$ cat src/rtl/serial_pkg.sv
// Shared definitions for the serial receive/transmit blocks.
//   rx_state_t  : receiver FSM state encoding
//   parity_of() : parity bit for a data word (even, or odd when odd=1)
//   DEFAULT_*   : default frame geometry shared with the transmit side
package serial_pkg;

  localparam int MAX_DATA_BITS      = 9;
  localparam int DEFAULT_DATA_BITS  = 8;
  localparam int DEFAULT_OVERSAMPLE = 16;

  typedef enum logic [2:0] {
    RX_IDLE      = 3'd0,
    RX_START     = 3'd1,
    RX_DATA      = 3'd2,
    RX_PARITY    = 3'd3,
    RX_STOP      = 3'd4,
    RX_WAIT_HIGH = 3'd5
  } rx_state_t;

  // Data narrower than MAX_DATA_BITS is zero-extended by the caller, which
  // leaves the XOR unchanged.
  function automatic logic parity_of(input logic [MAX_DATA_BITS-1:0] data,
                                     input logic                     odd);
    return (^data) ^ odd;
  endfunction

endpackage

$ cat src/rtl/sync_fifo.sv
// Single-clock show-ahead FIFO.
//   clk, reset_n : clock, async active-low reset (flushes the FIFO)
//   wr_en/wr_data: push; ignored when full unless a pop happens the same cycle
//   rd_en        : pop head; ignored when empty
//   rd_data      : head entry, 0 while empty
//   empty/full/count : occupancy (count is authoritative)
module sync_fifo #(
  parameter int WIDTH = 8,
  parameter int DEPTH = 8,
  localparam int AW   = $clog2(DEPTH),
  localparam int CW   = $clog2(DEPTH) + 1
) (
  input  logic             clk,
  input  logic             reset_n,
  input  logic             wr_en,
  input  logic [WIDTH-1:0] wr_data,
  input  logic             rd_en,
  output logic [WIDTH-1:0] rd_data,
  output logic             empty,
  output logic             full,
  output logic [CW-1:0]    count
);

  logic [DEPTH-1:0][WIDTH-1:0] mem;
  logic [AW-1:0]               wr_ptr, rd_ptr;
  logic                        do_push, do_pop;

  assign empty   = (count == '0);
  assign full    = (count == CW'(DEPTH));
  assign do_pop  = rd_en && !empty;
  // A pop frees the slot the push needs, so full+pop still accepts the push.
  assign do_push = wr_en && (!full || do_pop);

  // Storage is not reset; the empty gate below keeps stale words invisible.
  assign rd_data = empty ? '0 : mem[rd_ptr];

  always_ff @(posedge clk) begin
    if (do_push) mem[wr_ptr] <= wr_data;
  end

  always_ff @(posedge clk or negedge reset_n) begin
    if (!reset_n) begin
      wr_ptr <= '0;
      rd_ptr <= '0;
      count  <= '0;
    end else begin
      if (do_push) wr_ptr <= wr_ptr + 1'b1;
      if (do_pop)  rd_ptr <= rd_ptr + 1'b1;
      case ({do_push, do_pop})
        2'b10:   count <= count + 1'b1;
        2'b01:   count <= count - 1'b1;
        default: count <= count;
      endcase
    end
  end

endmodule

$ cat src/rtl/serial_rx_fifo.sv
// Oversampling serial receiver feeding a show-ahead receive FIFO.
//   clk, reset_n   : clock, async active-low reset
//   serial_in      : asynchronous serial line, idle high
//   rd_en          : pop FIFO head
//   rd_data        : FIFO head (show-ahead)
//   empty/full/count : FIFO occupancy
//   char_received  : one-cycle pulse when a character enters the FIFO
//   frame_err/parity_err/overrun : sticky error flags, cleared by err_clear
module serial_rx_fifo
  import serial_pkg::*;
#(
  parameter int DATA_BITS  = DEFAULT_DATA_BITS,
  parameter int OVERSAMPLE = DEFAULT_OVERSAMPLE,
  parameter int BAUD_DIV   = 27,
  parameter bit PARITY_EN  = 1'b1,
  parameter bit PARITY_ODD = 1'b0,
  parameter int STOP_BITS  = 1,
  parameter int FIFO_DEPTH = 8,
  localparam int CW        = $clog2(FIFO_DEPTH) + 1
) (
  input  logic                 clk,
  input  logic                 reset_n,
  input  logic                 serial_in,
  input  logic                 rd_en,
  output logic [DATA_BITS-1:0] rd_data,
  output logic                 empty,
  output logic                 full,
  output logic [CW-1:0]        count,
  output logic                 char_received,
  output logic                 frame_err,
  output logic                 parity_err,
  output logic                 overrun,
  input  logic                 err_clear
);

  localparam int TW   = (BAUD_DIV > 1) ? $clog2(BAUD_DIV) : 1;
  localparam int OW   = $clog2(OVERSAMPLE);
  localparam int HALF = OVERSAMPLE / 2;

  rx_state_t            state;
  logic [1:0]           sync_q;
  logic                 rx;
  logic [TW-1:0]        tick_cnt;
  logic                 tick;
  logic [OW-1:0]        os_cnt;
  logic                 os_end;
  logic                 samp;
  logic [3:0]           bit_cnt;
  logic [DATA_BITS-1:0] shreg;
  logic                 par_bad;
  logic                 push_q;
  logic [DATA_BITS-1:0] push_data;
  logic                 drop;

  // Two-flop synchroniser, preset to idle so reset never looks like a start bit.
  always_ff @(posedge clk or negedge reset_n) begin
    if (!reset_n) sync_q <= 2'b11;
    else          sync_q <= {sync_q[0], serial_in};
  end
  assign rx = sync_q[1];

  // Sample-tick divider, re-phased on the falling edge that opens a frame.
  assign tick = (tick_cnt == TW'(BAUD_DIV - 1));

  always_ff @(posedge clk or negedge reset_n) begin
    if (!reset_n)                         tick_cnt <= '0;
    else if ((state == RX_IDLE) && !rx)   tick_cnt <= '0;
    else if (tick)                        tick_cnt <= '0;
    else                                  tick_cnt <= tick_cnt + 1'b1;
  end

  // START waits half a bit to land mid-bit; every later sample is a full bit apart.
  assign os_end = (state == RX_START) ? (os_cnt == OW'(HALF - 1))
                                      : (os_cnt == OW'(OVERSAMPLE - 1));
  assign samp   = tick && os_end;

  always_ff @(posedge clk or negedge reset_n) begin
    if (!reset_n) begin
      state      <= RX_IDLE;
      os_cnt     <= '0;
      bit_cnt    <= '0;
      shreg      <= '0;
      par_bad    <= 1'b0;
      push_q     <= 1'b0;
      push_data  <= '0;
      frame_err  <= 1'b0;
      parity_err <= 1'b0;
    end else begin
      push_q <= 1'b0;
      if (err_clear) begin
        frame_err  <= 1'b0;
        parity_err <= 1'b0;
      end

      if (state == RX_IDLE) os_cnt <= '0;
      else if (tick)        os_cnt <= os_end ? '0 : os_cnt + 1'b1;

      // Flag sets come after the clear so a same-cycle error wins.
      case (state)
        RX_IDLE: begin
          if (!rx) state <= RX_START;
        end
        RX_START: begin
          if (samp) begin
            bit_cnt <= '0;
            par_bad <= 1'b0;
            state   <= rx ? RX_IDLE : RX_DATA;
          end
        end
        RX_DATA: begin
          if (samp) begin
            if (DATA_BITS > 1) shreg <= {rx, shreg[DATA_BITS-1:1]};
            else               shreg <= DATA_BITS'(rx);
            if (bit_cnt == 4'(DATA_BITS - 1)) begin
              bit_cnt <= '0;
              state   <= PARITY_EN ? RX_PARITY : RX_STOP;
            end else begin
              bit_cnt <= bit_cnt + 1'b1;
            end
          end
        end
        RX_PARITY: begin
          if (samp) begin
            par_bad <= (rx != parity_of(MAX_DATA_BITS'(shreg), PARITY_ODD));
            state   <= RX_STOP;
          end
        end
        RX_STOP: begin
          if (samp) begin
            if (!rx) begin
              frame_err <= 1'b1;
              state     <= RX_WAIT_HIGH;
            end else if (bit_cnt == 4'(STOP_BITS - 1)) begin
              state <= RX_IDLE;
              if (par_bad) begin
                parity_err <= 1'b1;
              end else begin
                push_q    <= 1'b1;
                push_data <= shreg;
              end
            end else begin
              bit_cnt <= bit_cnt + 1'b1;
            end
          end
        end
        RX_WAIT_HIGH: begin
          // A held break parks here rather than re-arming on every tick.
          if (rx) state <= RX_IDLE;
        end
        default: state <= RX_IDLE;
      endcase
    end
  end

  // Full is judged on the push cycle so a concurrent pop still makes room.
  assign drop = push_q && full && !rd_en;

  always_ff @(posedge clk or negedge reset_n) begin
    if (!reset_n) begin
      overrun       <= 1'b0;
      char_received <= 1'b0;
    end else begin
      char_received <= push_q && !drop;
      if (err_clear) overrun <= 1'b0;
      if (drop)      overrun <= 1'b1;
    end
  end

  sync_fifo #(
    .WIDTH (DATA_BITS),
    .DEPTH (FIFO_DEPTH)
  ) u_fifo (
    .clk     (clk),
    .reset_n (reset_n),
    .wr_en   (push_q),
    .wr_data (push_data),
    .rd_en   (rd_en),
    .rd_data (rd_data),
    .empty   (empty),
    .full    (full),
    .count   (count)
  );

endmodule
$ cat config.mk
export PLATFORM = ihp-sg13g2
export DESIGN_NAME = serial_rx_fifo
export DESIGN_NICKNAME = d
export VERILOG_FILES = /design/src/rtl/serial_pkg.sv /design/src/rtl/sync_fifo.sv /design/src/rtl/serial_rx_fifo.sv
export SDC_FILE = /design/constraint.sdc
export NUM_CORES = 1
export LEC_CHECK = 0
export BUFFER_PORTS_ARGS = -buffer_cell sg13g2_buf_2
export CAP_MARGIN = 20
export CORE_ASPECT_RATIO = 1.25
export CORE_MARGIN = 22
export CORE_UTILIZATION = 40
export DETAILED_ROUTE_END_ITERATION = 12
export GPL_TIMING_DRIVEN = 0
export PLACE_DENSITY_LB_ADDON = 0.2
export SLEW_MARGIN = 10
export SYNTH_ARGS = -nofsm -noshare
export SYNTH_HDL_FRONTEND = slang
export SYNTH_HIERARCHICAL = 1
export SYNTH_SLANG_ARGS = --single-unit
$ cat constraint.sdc
create_clock -name clk -period 2.5 [get_ports clk]
set_clock_uncertainty 0.05 [all_clocks]
set_input_delay 0.125 -clock clk [delete_from_list [all_inputs] [get_ports clk]]
set_output_delay 0.125 -clock clk [all_outputs]
set_load 0.01 [all_outputs]
Word level (Yosys, flattened, before mapping)
Index checks and enable logic that the tools add are counted.
W data, S select, Z words.
{"block": "word_totals", "word_cells": 137, "ram_bits": 0, "n_memories": 0, "latch_bits": 0, "in_bits": 5, "ff_bits": 114, "mem_bits_ro": 0, "output_inout_bits": 18}
{"block": "op_classes", "eq_ne": 23, "magnitude_cmp": 3, "reduce_logical": 28, "mul": 0, "mux": 51, "n_bitwise": 1, "addsub": 7, "div": 0, "shift": 0}
{"operator": "$bwmux W64", "n": 1}
{"operator": "$mux W4", "n": 9}
{"operator": "$mux W3", "n": 9}
{"operator": "$bmux W8 S3", "n": 1}
{"operator": "$demux W8 S3", "n": 1}
{"operator": "$mux W8", "n": 3}
{"operator": "$mux W1", "n": 20}
{"operator": "$ne A2 B2 Y1 const B", "n": 9}
{"operator": "$pmux W3 S6", "n": 1}
{"operator": "$add A4 B1 Y4 const B", "n": 3}
{"operator": "$pmux W4 S3", "n": 1}
{"operator": "$mux W5", "n": 2}
{"operator": "$reduce_xor A9 Y1", "n": 1}
{"operator": "$eq A4 B3 Y1 const B", "n": 2}
{"operator": "$eq A4 B4 Y1 const B", "n": 2}
{"operator": "$logic_and A1 B1 Y1", "n": 8}
{"operator": "$logic_not A4 Y1", "n": 2}
{"operator": "$lt A3 B4 Y1 const B", "n": 2}
{"operator": "$pmux W4 S2", "n": 1}
{"operator": "$reduce_and A8 Y1", "n": 1}
{"operator": "$reduce_bool A2 Y1", "n": 4}
{"operator": "$add A3 B1 Y3 const B", "n": 2}
{"operator": "$eq A3 B2 Y1 const B", "n": 2}
{"operator": "$eq A3 B3 Y1 const B", "n": 2}
{"operator": "other kinds (20)", "n": 24}

Logic depth before layout (Yosys ltp)
Gate-level depths: netlist of run 1.
{"block": "logic_depth", "depth_word": 7, "depth_mapped": 8, "depth_no_buf": 6}

Hierarchy
Netlist of run 1, hierarchy kept.
{"module": "sync_fifo", "cells_each": 305, "instances": 1, "area_each_um2": 6676.9, "seq_area_each_um2": 3625.2}
{"module": "serial_rx_fifo", "cells_each": 179, "instances": 1, "area_each_um2": 3519.9, "seq_area_each_um2": 1959.6}

Least setup slack after synthesis of run 1
Ideal clock, no wire load.
{"block": "synth_timing", "path_type": "flip-flop to flip-flop", "startpoint": "reg tick_cnt[1]", "endpoint": "reg push_data[0]", "arrival_ns": 1.173, "period_less_slack_ns": 1.345, "path_slack_ns": 1.155, "required_ns": 2.328, "setup_ns": 0.122, "path_stages_with_launch": 9, "path_buffers": 2, "path_cell_list": "dfrbpq_1 nand2_2 nor4_2 and4_1 buf_8 nand2_2 nor3_2 buf_8 mux2_1"}
{"block": "synth_via", "elab_chain_len": 3}
{"item": "start, declared", "line_no": "serial_rx_fifo.sv:43", "text": "logic [TW-1:0] tick_cnt;"}
{"item": "start signal, assigned", "line_no": "serial_rx_fifo.sv:69", "text": "else tick_cnt <= tick_cnt + 1'b1;"}
{"item": "$eq A5 B5 Y1", "line_no": "serial_rx_fifo.sv:63", "text": "assign tick = (tick_cnt == TW'(BAUD_DIV - 1));"}
{"item": "$logic_and A1 B1 Y1", "line_no": "serial_rx_fifo.sv:75", "text": "assign samp = tick && os_end;"}
{"item": "$reduce_and A5 Y1 (no source line)"}
{"item": "end signal, assigned", "line_no": "serial_rx_fifo.sv:139", "text": "push_data <= shreg;"}
{"item": "end, declared", "line_no": "serial_rx_fifo.sv:52", "text": "logic [DATA_BITS-1:0] push_data;"}
No other way between the ends.
A chain may end at the register's enable or synchronous reset.

Final worst setup path of run 1
{"block": "layout_timing", "startpoint": "reg u_fifo.rd_ptr[1]", "endpoint": "out rd_data[7]"}
{"block": "layout_via", "elab_chain_len": 3}
{"item": "start, declared", "line_no": "sync_fifo.sv:25", "text": "logic [AW-1:0] wr_ptr, rd_ptr;"}
{"item": "start signal, assigned", "line_no": "sync_fifo.sv:48", "text": "if (do_pop) rd_ptr <= rd_ptr + 1'b1;"}
{"item": "$bmux W8 S3", "line_no": "sync_fifo.sv:35", "text": "assign rd_data = empty ? '0 : mem[rd_ptr];"}
{"item": "$mux W8 (not written as such)", "line_no": "sync_fifo.sv:35"}
{"item": "$mux W8", "line_no": "sync_fifo.sv:35"}
{"item": "end, declared", "line_no": "serial_rx_fifo.sv:25", "text": "output logic [DATA_BITS-1:0] rd_data,"}
No other way between the ends. The select of a mux whose other input is x is not followed.

==> results of run 1 <==
[what timing repair did]
item                                   4_1_cts  5_1_grt
hold buffers                                 3        0
resized for setup                            0        0
endpoints found under the hold margin        5        0
[flip-flops by register name, summed over array words and instances (netlist names), 2 cells and up]
register,flops
u_fifo/rd_ptr,3
u_fifo/count,4
u_fifo/wr_ptr,3
os_cnt,4
shreg,8
tick_cnt,5
bit_cnt,4
sync_q,2
u_fifo/mem,64
state,3
push_data,8
[cell families after synthesis]
family	after synthesis
compound gates	64
flops	114
simple gates	149
xor+xnor	24
mux	90
other cells	1
buf+inv	42
[final timing paths]
path | endpoint | depth (start not counted) | start | slack [ns]
min reg2reg | sync_q[1] | 0 | sync_q[0] | 0.14
min in group asynchronous | shreg[6] | 2 | reset_n | 0.15
max in group asynchronous | shreg[4] | 3 | reset_n | 1.94
max | rd_data[7] | 8 | u_fifo/rd_ptr[1] | 0.57
max reg2reg | push_data[5] | 9 | tick_cnt[1] | 0.77
min | sync_q[1] | 0 | sync_q[0] | 0.14
[layout by cell type (no fill, tap or decap), types with 16 or more instances in the layout]
master and n:
buf_1 46, buf_16 16, buf_2 28, buf_8 39, dfrbpq_1 114, inv_1 27
mux2_1 73, nand2b_1 41, nand3_1 17, nor2_1 28, o21ai_1 45, tiehi 64
[cell type report]
cell class,instances,area [um^2]
tie,64,464
buffer,28,356
clock buffer,49,1500
fill,1398,12600
inverter,14,81.6
timing repair buffer,61,510
sequential,114,5580
multi-input combinational,327,4170
clock inverter,14,76.2
[Yosys cell counts, drive strengths merged, types with 7 or more instances]
cell and instances:
inv 14, nor2 28, mux4 8, nor3 7
nand4 10, buf 28, nor2b 9, nand2 17
dfrbpq 114, xor2 9, nand3 17, mux2 82
a21oi 9, xnor2 15, nand2b 41, o21ai 45
[stage by stage]
| stage | hold WS [ns] | cells | total power, W | setup WS [ns] |
|---|---|---|---|---|
| detailed placement | 0.140 | 605 | 0.00349 | 0.776 |
| global placement | 0.138 | 569 | 0.00341 | 1.05 |
| finish | 0.144 | 671 | 0.00613 | 0.567 |
| floorplan | 0.126 | 547 | 0.00322 | 1.15 |
| CTS | 0.147 | 671 | 0.00615 | 0.520 |
| global route | 0.149 | 671 | 0.00634 | 0.421 |
[critical path, stage by stage, from the launching register on]
cell,delay (ns)
dfrbpq_1,0.20
buf_2,0.12
buf_1,0.17
buf_2,0.15
buf_1,0.23
o21ai_1,0.15
mux4_1,0.20
nor2_1,0.06
buf_2,0.10
[power by group through the flow]
stage,clock (W),sequential [W],combinational [W]
3_3_place_gp,0,0.00266,0.000745
4_1_cts,0.00267,0.00265,0.000829
2_1_floorplan,0,0.00266,0.000566
5_1_grt,0.00277,0.00266,0.000909
3_5_place_dp,0,0.00267,0.000821
6_report,0.00265,0.00265,0.000826
[routing by layer]
metal	global-route usage, %	wire length, um	up-vias
Metal1	-	-	2110
Metal2	16.4	9970	1872
Metal3	9.26	7580	76
Metal4	0.0986	629	0
Metal5	0	0	-
==> flow_summary.yaml, run 1 <==
timing:
  setup_viol: 0
  finalCritPeriodShare_pct: 77.3
  tns_ns: 0
  drv_fanout: 1
  relSlewSlack_pct: 83.6
  hold_viol: 0
  max_freq_ghz: 0.517
  drv_slew: 0
  worst_slew_pin_slew_ns: 0.411
  period_needed_ns: 1.93
  rsz0062_at_grt: "false"
setup_path:
  worstSetupPathType: "reg2out"
  cp_data_required_time_ns: 2.33
  crit_arrival_ns: 1.76
  cp_max_fo: 8
  startpoint_type: "flop"
  crit_path_end_kind: "output pin"
floorplan:
  core_area_mm2: 0.0253
  num_io_pins: 23
  start_util_pct: 40.3
  tap_cells: 0
  placementRows: 47
  dieHeight_um: 223
  dieArea_mm2: 0.0416
  die_w_um: 187
global_route:
  grt_pass1_wl_um: 29000
  grt_overflow: 0
  grt_max_degree: 17
  antenna_found_initial: 0
  track_usage_pct: 6.24
  grt_pass1_vias: 4323
clock_tree:
  htreeDepth: 5
  clk_pin_slew_ns: 0.02
  insertion_delay_ns: 0.36
  cts_setup_buffers: 0
  cts_num_sinks: 114
  cts_tree: "done"
  root_buffer: "buf_8"
  cts.path.max_buffers: 3
  cts_buffers: 49
power_and_ir_drop:
  clkPwrFrac_pct: 43.2
  p_int_w: 0.00487
  ir_drop_mv: 5.93
  switching_share_pct: 20.4
  p_comb_share_pct: 13.5
  netSwitchingPower_w: 0.00125
  seqPwrFrac_pct: 43.3
  p_leak_nw: 879
  pwr_density_cell_mw_per_mm2: 481
placed_design:
  portBuffers: 22
  placed_area_mm2: 0.0111
  place.gp.congestion: 0.470
  hpwl_um: 13400
cells_and_area:
  layout.nets: 664
  fin_area_mm2: 0.0127
  drive_above_1_share_pct: 16.4
  fin_util_pct: 50.3
  insertedDiodeCount: 0
  area_delta_synth_final_pct: 25.0
drt:
  drt.antenna.violating_nets: 0
  via_per_inst: 6.05
  vias: 4058
  routed_wl_um: 18200
  drcViolationCount: 0
  drt-initial-drc-count: 192
  wl_per_cell_um: 27.1
  drt_pass1_iterations: 4
synthesis:
  synth_compound_area_share_pct: 6.05
  muxShareOfSynthArea_pct: 17.7
  synth_comb_area_leader: "multiplexers"
  ys_ff_latch: 114
  ys.flop_type: "dfrbpq_1"
  synth-xor-area-share_pct: 3.42
  seq_area_frac_synth_pct: 54.8
  yosys.area.top_type_share_pct: 54.8
  synth-simple-area-share_pct: 13.7
  synth_top_area_cell: "dfrbpq_1"
  syn_avg_cell_area_um2: 21.1
  yosys-top-cells-area: "dfrbpq_1, mux2_1, o21ai_1"
  synthCells: 484
  synth_area_mm2: 0.0102
  ys_types: 39
  ys.warnings.count: 4
min_path:
  hold_path_class: "reg2reg"
job:
  drv_cap: 0
status:
  violations: "fanout limit"
  status: "complete, but fails checks"
(Power assumes the default switching activity.)
==> inputs of run 2 (changes only) <==
--- a/config.mk
+++ b/config.mk
@@ -5,6 +5,7 @@
 export SDC_FILE = /design/constraint.sdc
 export NUM_CORES = 1
 export LEC_CHECK = 0
+export ABC_AREA = 1
 export BUFFER_PORTS_ARGS = -buffer_cell sg13g2_buf_2
 export CAP_MARGIN = 20
 export CORE_ASPECT_RATIO = 1.25
==> constraint.sdc (replaced) <==
create_clock -name clk -period 1.6 [get_ports clk]
set_clock_uncertainty 0.05 [all_clocks]
set_input_delay 0.08 -clock clk [delete_from_list [all_inputs] [get_ports clk]]
set_output_delay 0.08 -clock clk [all_outputs]
set_load 0.01 [all_outputs]
==> run 2 against run 1 <==
Effect of this change:
- the flow still finishes with violations (fanout limit)
- critical path depth rose by 2
- sequential share of layout area is 0.090 points lower
- die area down 1.5%
- clock power is 57% higher
- sequential cell count did not move
- highest routed layer is now Metal5
==> flow_summary.yaml, run 2 <==
drt:
  wl_metal2_um: 10500
  drt_pass1_iterations: 5
  drcViolationCount: 0
  drt-initial-drc-count: 308
  routed_wl_um: 19800
  wl_metal3_um: 8630
  vias: 4746
  wl_metal4_um: 608
  drt.antenna.violating_nets: 0
  via_per_inst: 5.82
  wl_per_cell_um: 24.2
status:
  violations: "fanout limit"
  status: "complete, but fails checks"
min_path:
  hold_path_class: "in2async"
global_route:
  track_usage_pct: 6.59
  antenna_found_initial: 0
  grt_pass1_vias: 4739
  grt_overflow: 0
  grt_max_degree: 17
  grt_pass1_wl_um: 30400
synthesis:
  synthCells: 616
  synth_compound_area_share_pct: 11.9
  ys_ff_latch: 114
  yosysMostFrequentCell: "dfrbpq_1"
  synth-simple-area-share_pct: 24.9
  yosys-top-cells-area: "dfrbpq_1, nand2_1, o21ai_1"
  syn_avg_cell_area_um2: 16.2
  synth-xor-area-share_pct: 1.89
  ys_types: 31
  synth_top_area_cell: "dfrbpq_1"
  netlist_top_cells_count: "dfrbpq_1, nand2_1, o21ai_1"
  ys.warnings.count: 4
  muxShareOfSynthArea_pct: 0
  synth_comb_area_leader: "simple AND/OR/NAND/NOR gates"
  yosys.area.top_type_share_pct: 55.8
  synth_area_mm2: 0.0100
  ys.flop_type: "dfrbpq_1"
  seq_area_frac_synth_pct: 55.8
setup_path:
  crit_path_end_kind: "output pin"
  crit_arrival_ns: 1.39
  startpoint_type: "flop"
  cp_data_required_time_ns: 1.47
  worstSetupPathType: "reg2out"
  cp_max_fo: 8
floorplan:
  placementRows: 46
  dieHeight_um: 221
  dieArea_mm2: 0.0409
  start_util_pct: 40.8
  num_io_pins: 23
  die_w_um: 185
  tap_cells: 0
  core_area_mm2: 0.0245
timing:
  drv_fanout: 1
  setup_viol: 0
  period_needed_ns: 1.52
  finalCritPeriodShare_pct: 94.9
  max_freq_ghz: 0.659
  drv_slew: 0
  relSlewSlack_pct: 89.3
  worst_slew_pin_slew_ns: 0.267
  hold_viol: 0
  fin_ws_ns: 0.0818
clock_tree:
  cts.path.max_buffers: 3
  root_buffer: "buf_8"
  cts_tree: "done"
  insertion_delay_ns: 0.36
  cts_num_sinks: 114
  clk_pin_slew_ns: 0.02
  htreeDepth: 5
  cts_buffers: 49
placed_design:
  portBuffers: 22
  dp_cells: 731
  place_ws_ns: -0.0169
  place.gp.congestion: 0.507
  hpwl_um: 13900
cells_and_area:
  insertedDiodeCount: 0
  layout.nets: 809
  fin_util_pct: 52.1
  fillers: 1350
  area_delta_synth_final_pct: 27.8
  largest_reg_flops: 64
  final_common_cell: "dfrbpq_1"
  regMostFlops: "u_fifo/mem"
  final-instance-count-excl-fill: 816
  layout_common_cells: "dfrbpq_1, nand2_1, o21ai_1"
  drive_above_1_share_pct: 18.6
  largestRegisters: "u_fifo/mem: 64 flops, push_data: 8 flops, shreg: 8 flops"
power_and_ir_drop:
  total_power_w: 0.00861
  pwr_density_cell_mw_per_mm2: 673
  ir_drop_mv: 30.2
  p_leak_nw: 823
job:
  drv_cap: 0
[run 2: cell count changes in the layout (fill, tap and decap cells not counted), sizes merged, moves of 8 or more]
cell and delta:
a21oi +33, a22oi +11, inv +41, mux2 -82, mux4 -8, nand2 +101
nand2b -19, nand3 +28, nor2 +19, o21ai +27
[run 2: critical path, stage by stage (launching register included)]
cell      delay (ns)
dfrbpq_1        0.18
buf_2           0.10
buf_8           0.09
nand2_2         0.06
inv_4           0.06
buf_4           0.11
buf_8           0.09
a22oi_1         0.07
nand3_1         0.06
and3_1          0.12
buf_2           0.09
[run 2: routing by layer]
metal   share of wire [%]  vias up  GRT usage [%]
Metal1                  -     2464              -
Metal2                 53     2162           16.8
Metal3                 44      117           10.3
Metal4                3.1        3              0
Metal5              0.076        -              0
[run 2: logic make-up after synthesis]
kind of cell | after synthesis
XOR/XNOR | 13
buffers and inverters | 77
other | 1
flip-flops | 114
AND/OR/NAND/NOR | 283
AO/OA/AOI/OAI | 128
[run 2: final cells by class]
cell class              count  area [um^2]  share of cell area (%)
inverters                  55          321                    2.51
flip-flops and latches    114         5590                    43.7
multi-input cells         424         3880                    30.3
plain buffers              22          240                    1.87
clock buffers              49         1500                    11.8
tie cells                  64          464                    3.63
clock inverters            14         76.2                   0.596
repair buffers             74          709                    5.55
[run 2: worst paths after layout]
| check | start | endpoint | slack (ns) | depth (start not counted) |
|---|---|---|---|---|
| min in group clk | serial_in | sync_q[0] | 0.14 | 3 |
| hold / removal | reset_n | u_fifo/wr_ptr[2] | 0.07 | 2 |
| hold reg to reg | sync_q[0] | sync_q[1] | 0.14 | 0 |
| max in group asynchronous | reset_n | push_data[0] | 0.57 | 5 |
| setup reg to reg | u_fifo/count[1] | u_fifo/mem[14] | 0.09 | 10 |
| setup / recovery | u_fifo/rd_ptr[1] | rd_data[3] | 0.08 | 10 |
[run 2: what timing repair did]
action / CTS / global route
endpoints found under the hold margin: 8 / 0
cloned: 0 / 0
setup buffers: 1 / 18
endpoints found under the setup margin: 8 / 46
gates resized for setup: 19 / 12
pin swaps: 2 / 9
hold buffers: 3 / 0
[run 2: report_power, final]
part	total [W]	internal (W)	switching [W]
Clock	0.00417	0.00298	0.00118
Combinational	0.000415	0.000157	0.000259
Sequential	0.00402	0.00396	0.0000626
[run 2: through the flow]
stage               hold slack [ns]  setup TNS [ns]  area [um^2]
floorplan                    0.0808               0        10500
global placement              0.136               0        10700
detailed placement            0.137         -0.0251        10900
CTS                          0.0636               0        12600
global route                 0.0718         -0.0337        12800
finish                       0.0718               0        12800
==> inputs of run 3 (changes only) <==
--- a/config.mk
+++ b/config.mk
@@ -5,15 +5,15 @@
 export SDC_FILE = /design/constraint.sdc
 export NUM_CORES = 1
 export LEC_CHECK = 0
-export ABC_AREA = 1
-export BUFFER_PORTS_ARGS = -buffer_cell sg13g2_buf_2
 export CAP_MARGIN = 20
 export CORE_ASPECT_RATIO = 1.25
 export CORE_MARGIN = 22
 export CORE_UTILIZATION = 40
 export DETAILED_ROUTE_END_ITERATION = 12
+export DONT_BUFFER_PORTS = 1
 export GPL_TIMING_DRIVEN = 0
 export PLACE_DENSITY_LB_ADDON = 0.2
+export REMOVE_ABC_BUFFERS = 1
 export SLEW_MARGIN = 10
 export SYNTH_ARGS = -nofsm -noshare
 export SYNTH_HDL_FRONTEND = slang
==> run 3 against run 2 <==
Effect of this change:
- the run still ends with fanout limit unresolved
- register-to-register slack is essentially flat
- non-clock buffer count decreased by 33
- critical path depth decreased by 5
- via count down 19%
- global-route usage decreased by 0.83 points
- routed wire length decreased by 13%
- highest routed layer is now Metal4
==> flow_summary.yaml, run 3 (synthesized netlist as in run 1, its figures left out) <==
cells_and_area:
  largest_reg_flops: 64
  drive_above_1_share_pct: 12.9
  largestRegisters: "u_fifo/mem: 64 flops, push_data: 8 flops, shreg: 8 flops"
  layout_common_cells: "dfrbpq_1, mux2_1, tiehi"
  area_delta_synth_final_pct: 22.0
  regMostFlops: "u_fifo/mem"
  insertedDiodeCount: 0
  layout.nets: 638
  final_common_cell: "dfrbpq_1"
placed_design:
  place.gp.congestion: 0.457
  hpwl_um: 11300
  place_ws_ns: -0.257
  portBuffers: 0
timing:
  max_freq_ghz: 0.664
  rsz0062_at_grt: "true"
  finalCritPeriodShare_pct: 94.1
  period_needed_ns: 1.51
  drv_slew: 0
  setup_viol: 0
  relSlewSlack_pct: 85.0
  worst_slew_pin_slew_ns: 0.375
  fin_ws_ns: 0.0938
  drv_fanout: 1
  hold_viol: 0
drt:
  vias: 3858
  drt_pass1_iterations: 4
  via_per_inst: 5.98
  drt.antenna.violating_nets: 0
  wl_metal3_um: 6960
  wl_metal2_um: 9970
  drcViolationCount: 0
  routed_wl_um: 17300
  wl_per_cell_um: 26.8
  drt-initial-drc-count: 187
  wl_metal4_um: 337
clock_tree:
  cts_tree: "done"
  insertion_delay_ns: 0.36
  cts_buffers: 49
  cts.path.max_buffers: 3
  clk_pin_slew_ns: 0.02
  root_buffer: "buf_8"
  cts_num_sinks: 114
  htreeDepth: 5
floorplan:
  tap_cells: 0
  dieHeight_um: 223
  core_area_mm2: 0.0253
  num_io_pins: 23
  dieArea_mm2: 0.0416
  start_util_pct: 40.3
  die_w_um: 187
  placementRows: 47
power_and_ir_drop:
  pwr_density_cell_mw_per_mm2: 756
  ir_drop_mv: 10.9
  p_leak_nw: 891
  total_power_w: 0.00941
setup_path:
  r2r_start: "state[2]"
  startpoint_type: "flop"
  startpoint: "u_fifo/rd_ptr[1]"
  cp_data_required_time_ns: 1.47
  cp_max_fo: 8
  worstSetupPathType: "reg2out"
  crit_path_end_kind: "output pin"
  regToRegSetupSlack_ns: 0.09
  crit_arrival_ns: 1.38
global_route:
  track_usage_pct: 5.76
  grt_overflow: 0
  grt_pass1_vias: 3959
  grt_max_degree: 51
  antenna_found_initial: 0
  grt_pass1_wl_um: 26400
job:
  drv_cap: 0
status:
  violations: "fanout limit"
  status: "complete, but fails checks"
min_path:
  hold_path_class: "in2reg"
  min_from: "serial_in"
[run 3: changes by cell type in the layout (fill, tap and decap cells not counted), sizes merged, moves of 11 or more]
| cell | delta |
|---|---|
| a21oi | -33 |
| buf | -34 |
| nand2 | -101 |
| o21ai | -27 |
| nand3 | -28 |
| nor2 | -19 |
| a22oi | -11 |
| mux2 | +82 |
| nand2b | +19 |
| inv | -41 |
[run 3: critical path, cell delays in order (launching register included)]
cell and delay, ns:
dfrbpq_1 0.19, buf_1 0.18, buf_1 0.20, o21ai_1 0.11, mux4_1 0.21, nor2_1 0.12
[run 3: what timing repair did]
| item | in CTS | in global routing |
|---|---|---|
| pin swaps | 5 | 2 |
| gates resized for setup | 5 | 6 |
| endpoints found under the setup margin | 57 | 22 |
| hold endpoints to repair | 65 | 0 |
| setup buffers | 7 | 8 |
| hold buffers | 4 | 0 |
[run 3: report_power, final]
group / internal (W) / switching [W] / total (W)
Sequential: 0.00405 / 0.0000975 / 0.00415
Clock: 0.00298 / 0.00114 / 0.00412
Combinational: 0.000542 / 0.000599 / 0.00114
[run 3: layout make-up]
type / instances / area, um^2
Clock inverter: 14 / 76.2
Fill cell: 1412 / 12900
Multi-Input combinational cell: 327 / 4190
Clock buffer: 49 / 1500
Inverter: 14 / 81.6
Sequential cell: 114 / 5580
Timing Repair Buffer: 63 / 544
Tie cell: 64 / 464
[run 3: final timing paths]
| path | endpoint | depth (start not counted) |
|---|---|---|
| max in group asynchronous | shreg[5] | 4 |
| min in group asynchronous | shreg[6] | 1 |
| worst min register to register | sync_q[1] | 0 |
| worst min-delay path | sync_q[0] | 2 |
| worst max-delay path | rd_data[1] | 5 |
| worst max register to register | push_data[2] | 8 |
[run 3: routing by layer]
metal,track usage [%],part of all wire [%]
Metal5,0,0
Metal4,0,2.0
Metal3,8.46,40
Metal2,15.4,58
[run 3: through the flow]
stage	hold slack [ns]	instances	cell area (um^2)	TNS, ns	utilization, %
floorplan	0.0808	519	10300	0	-
global placement	0.0833	519	10300	-15.21	40.7
detailed placement	0.0838	554	10600	-9.01	41.7
CTS	0.0539	628	12300	0	48.5
global route	0.0464	645	12400	-0.136	49.1
finish	0.0756	645	12400	0	49.1
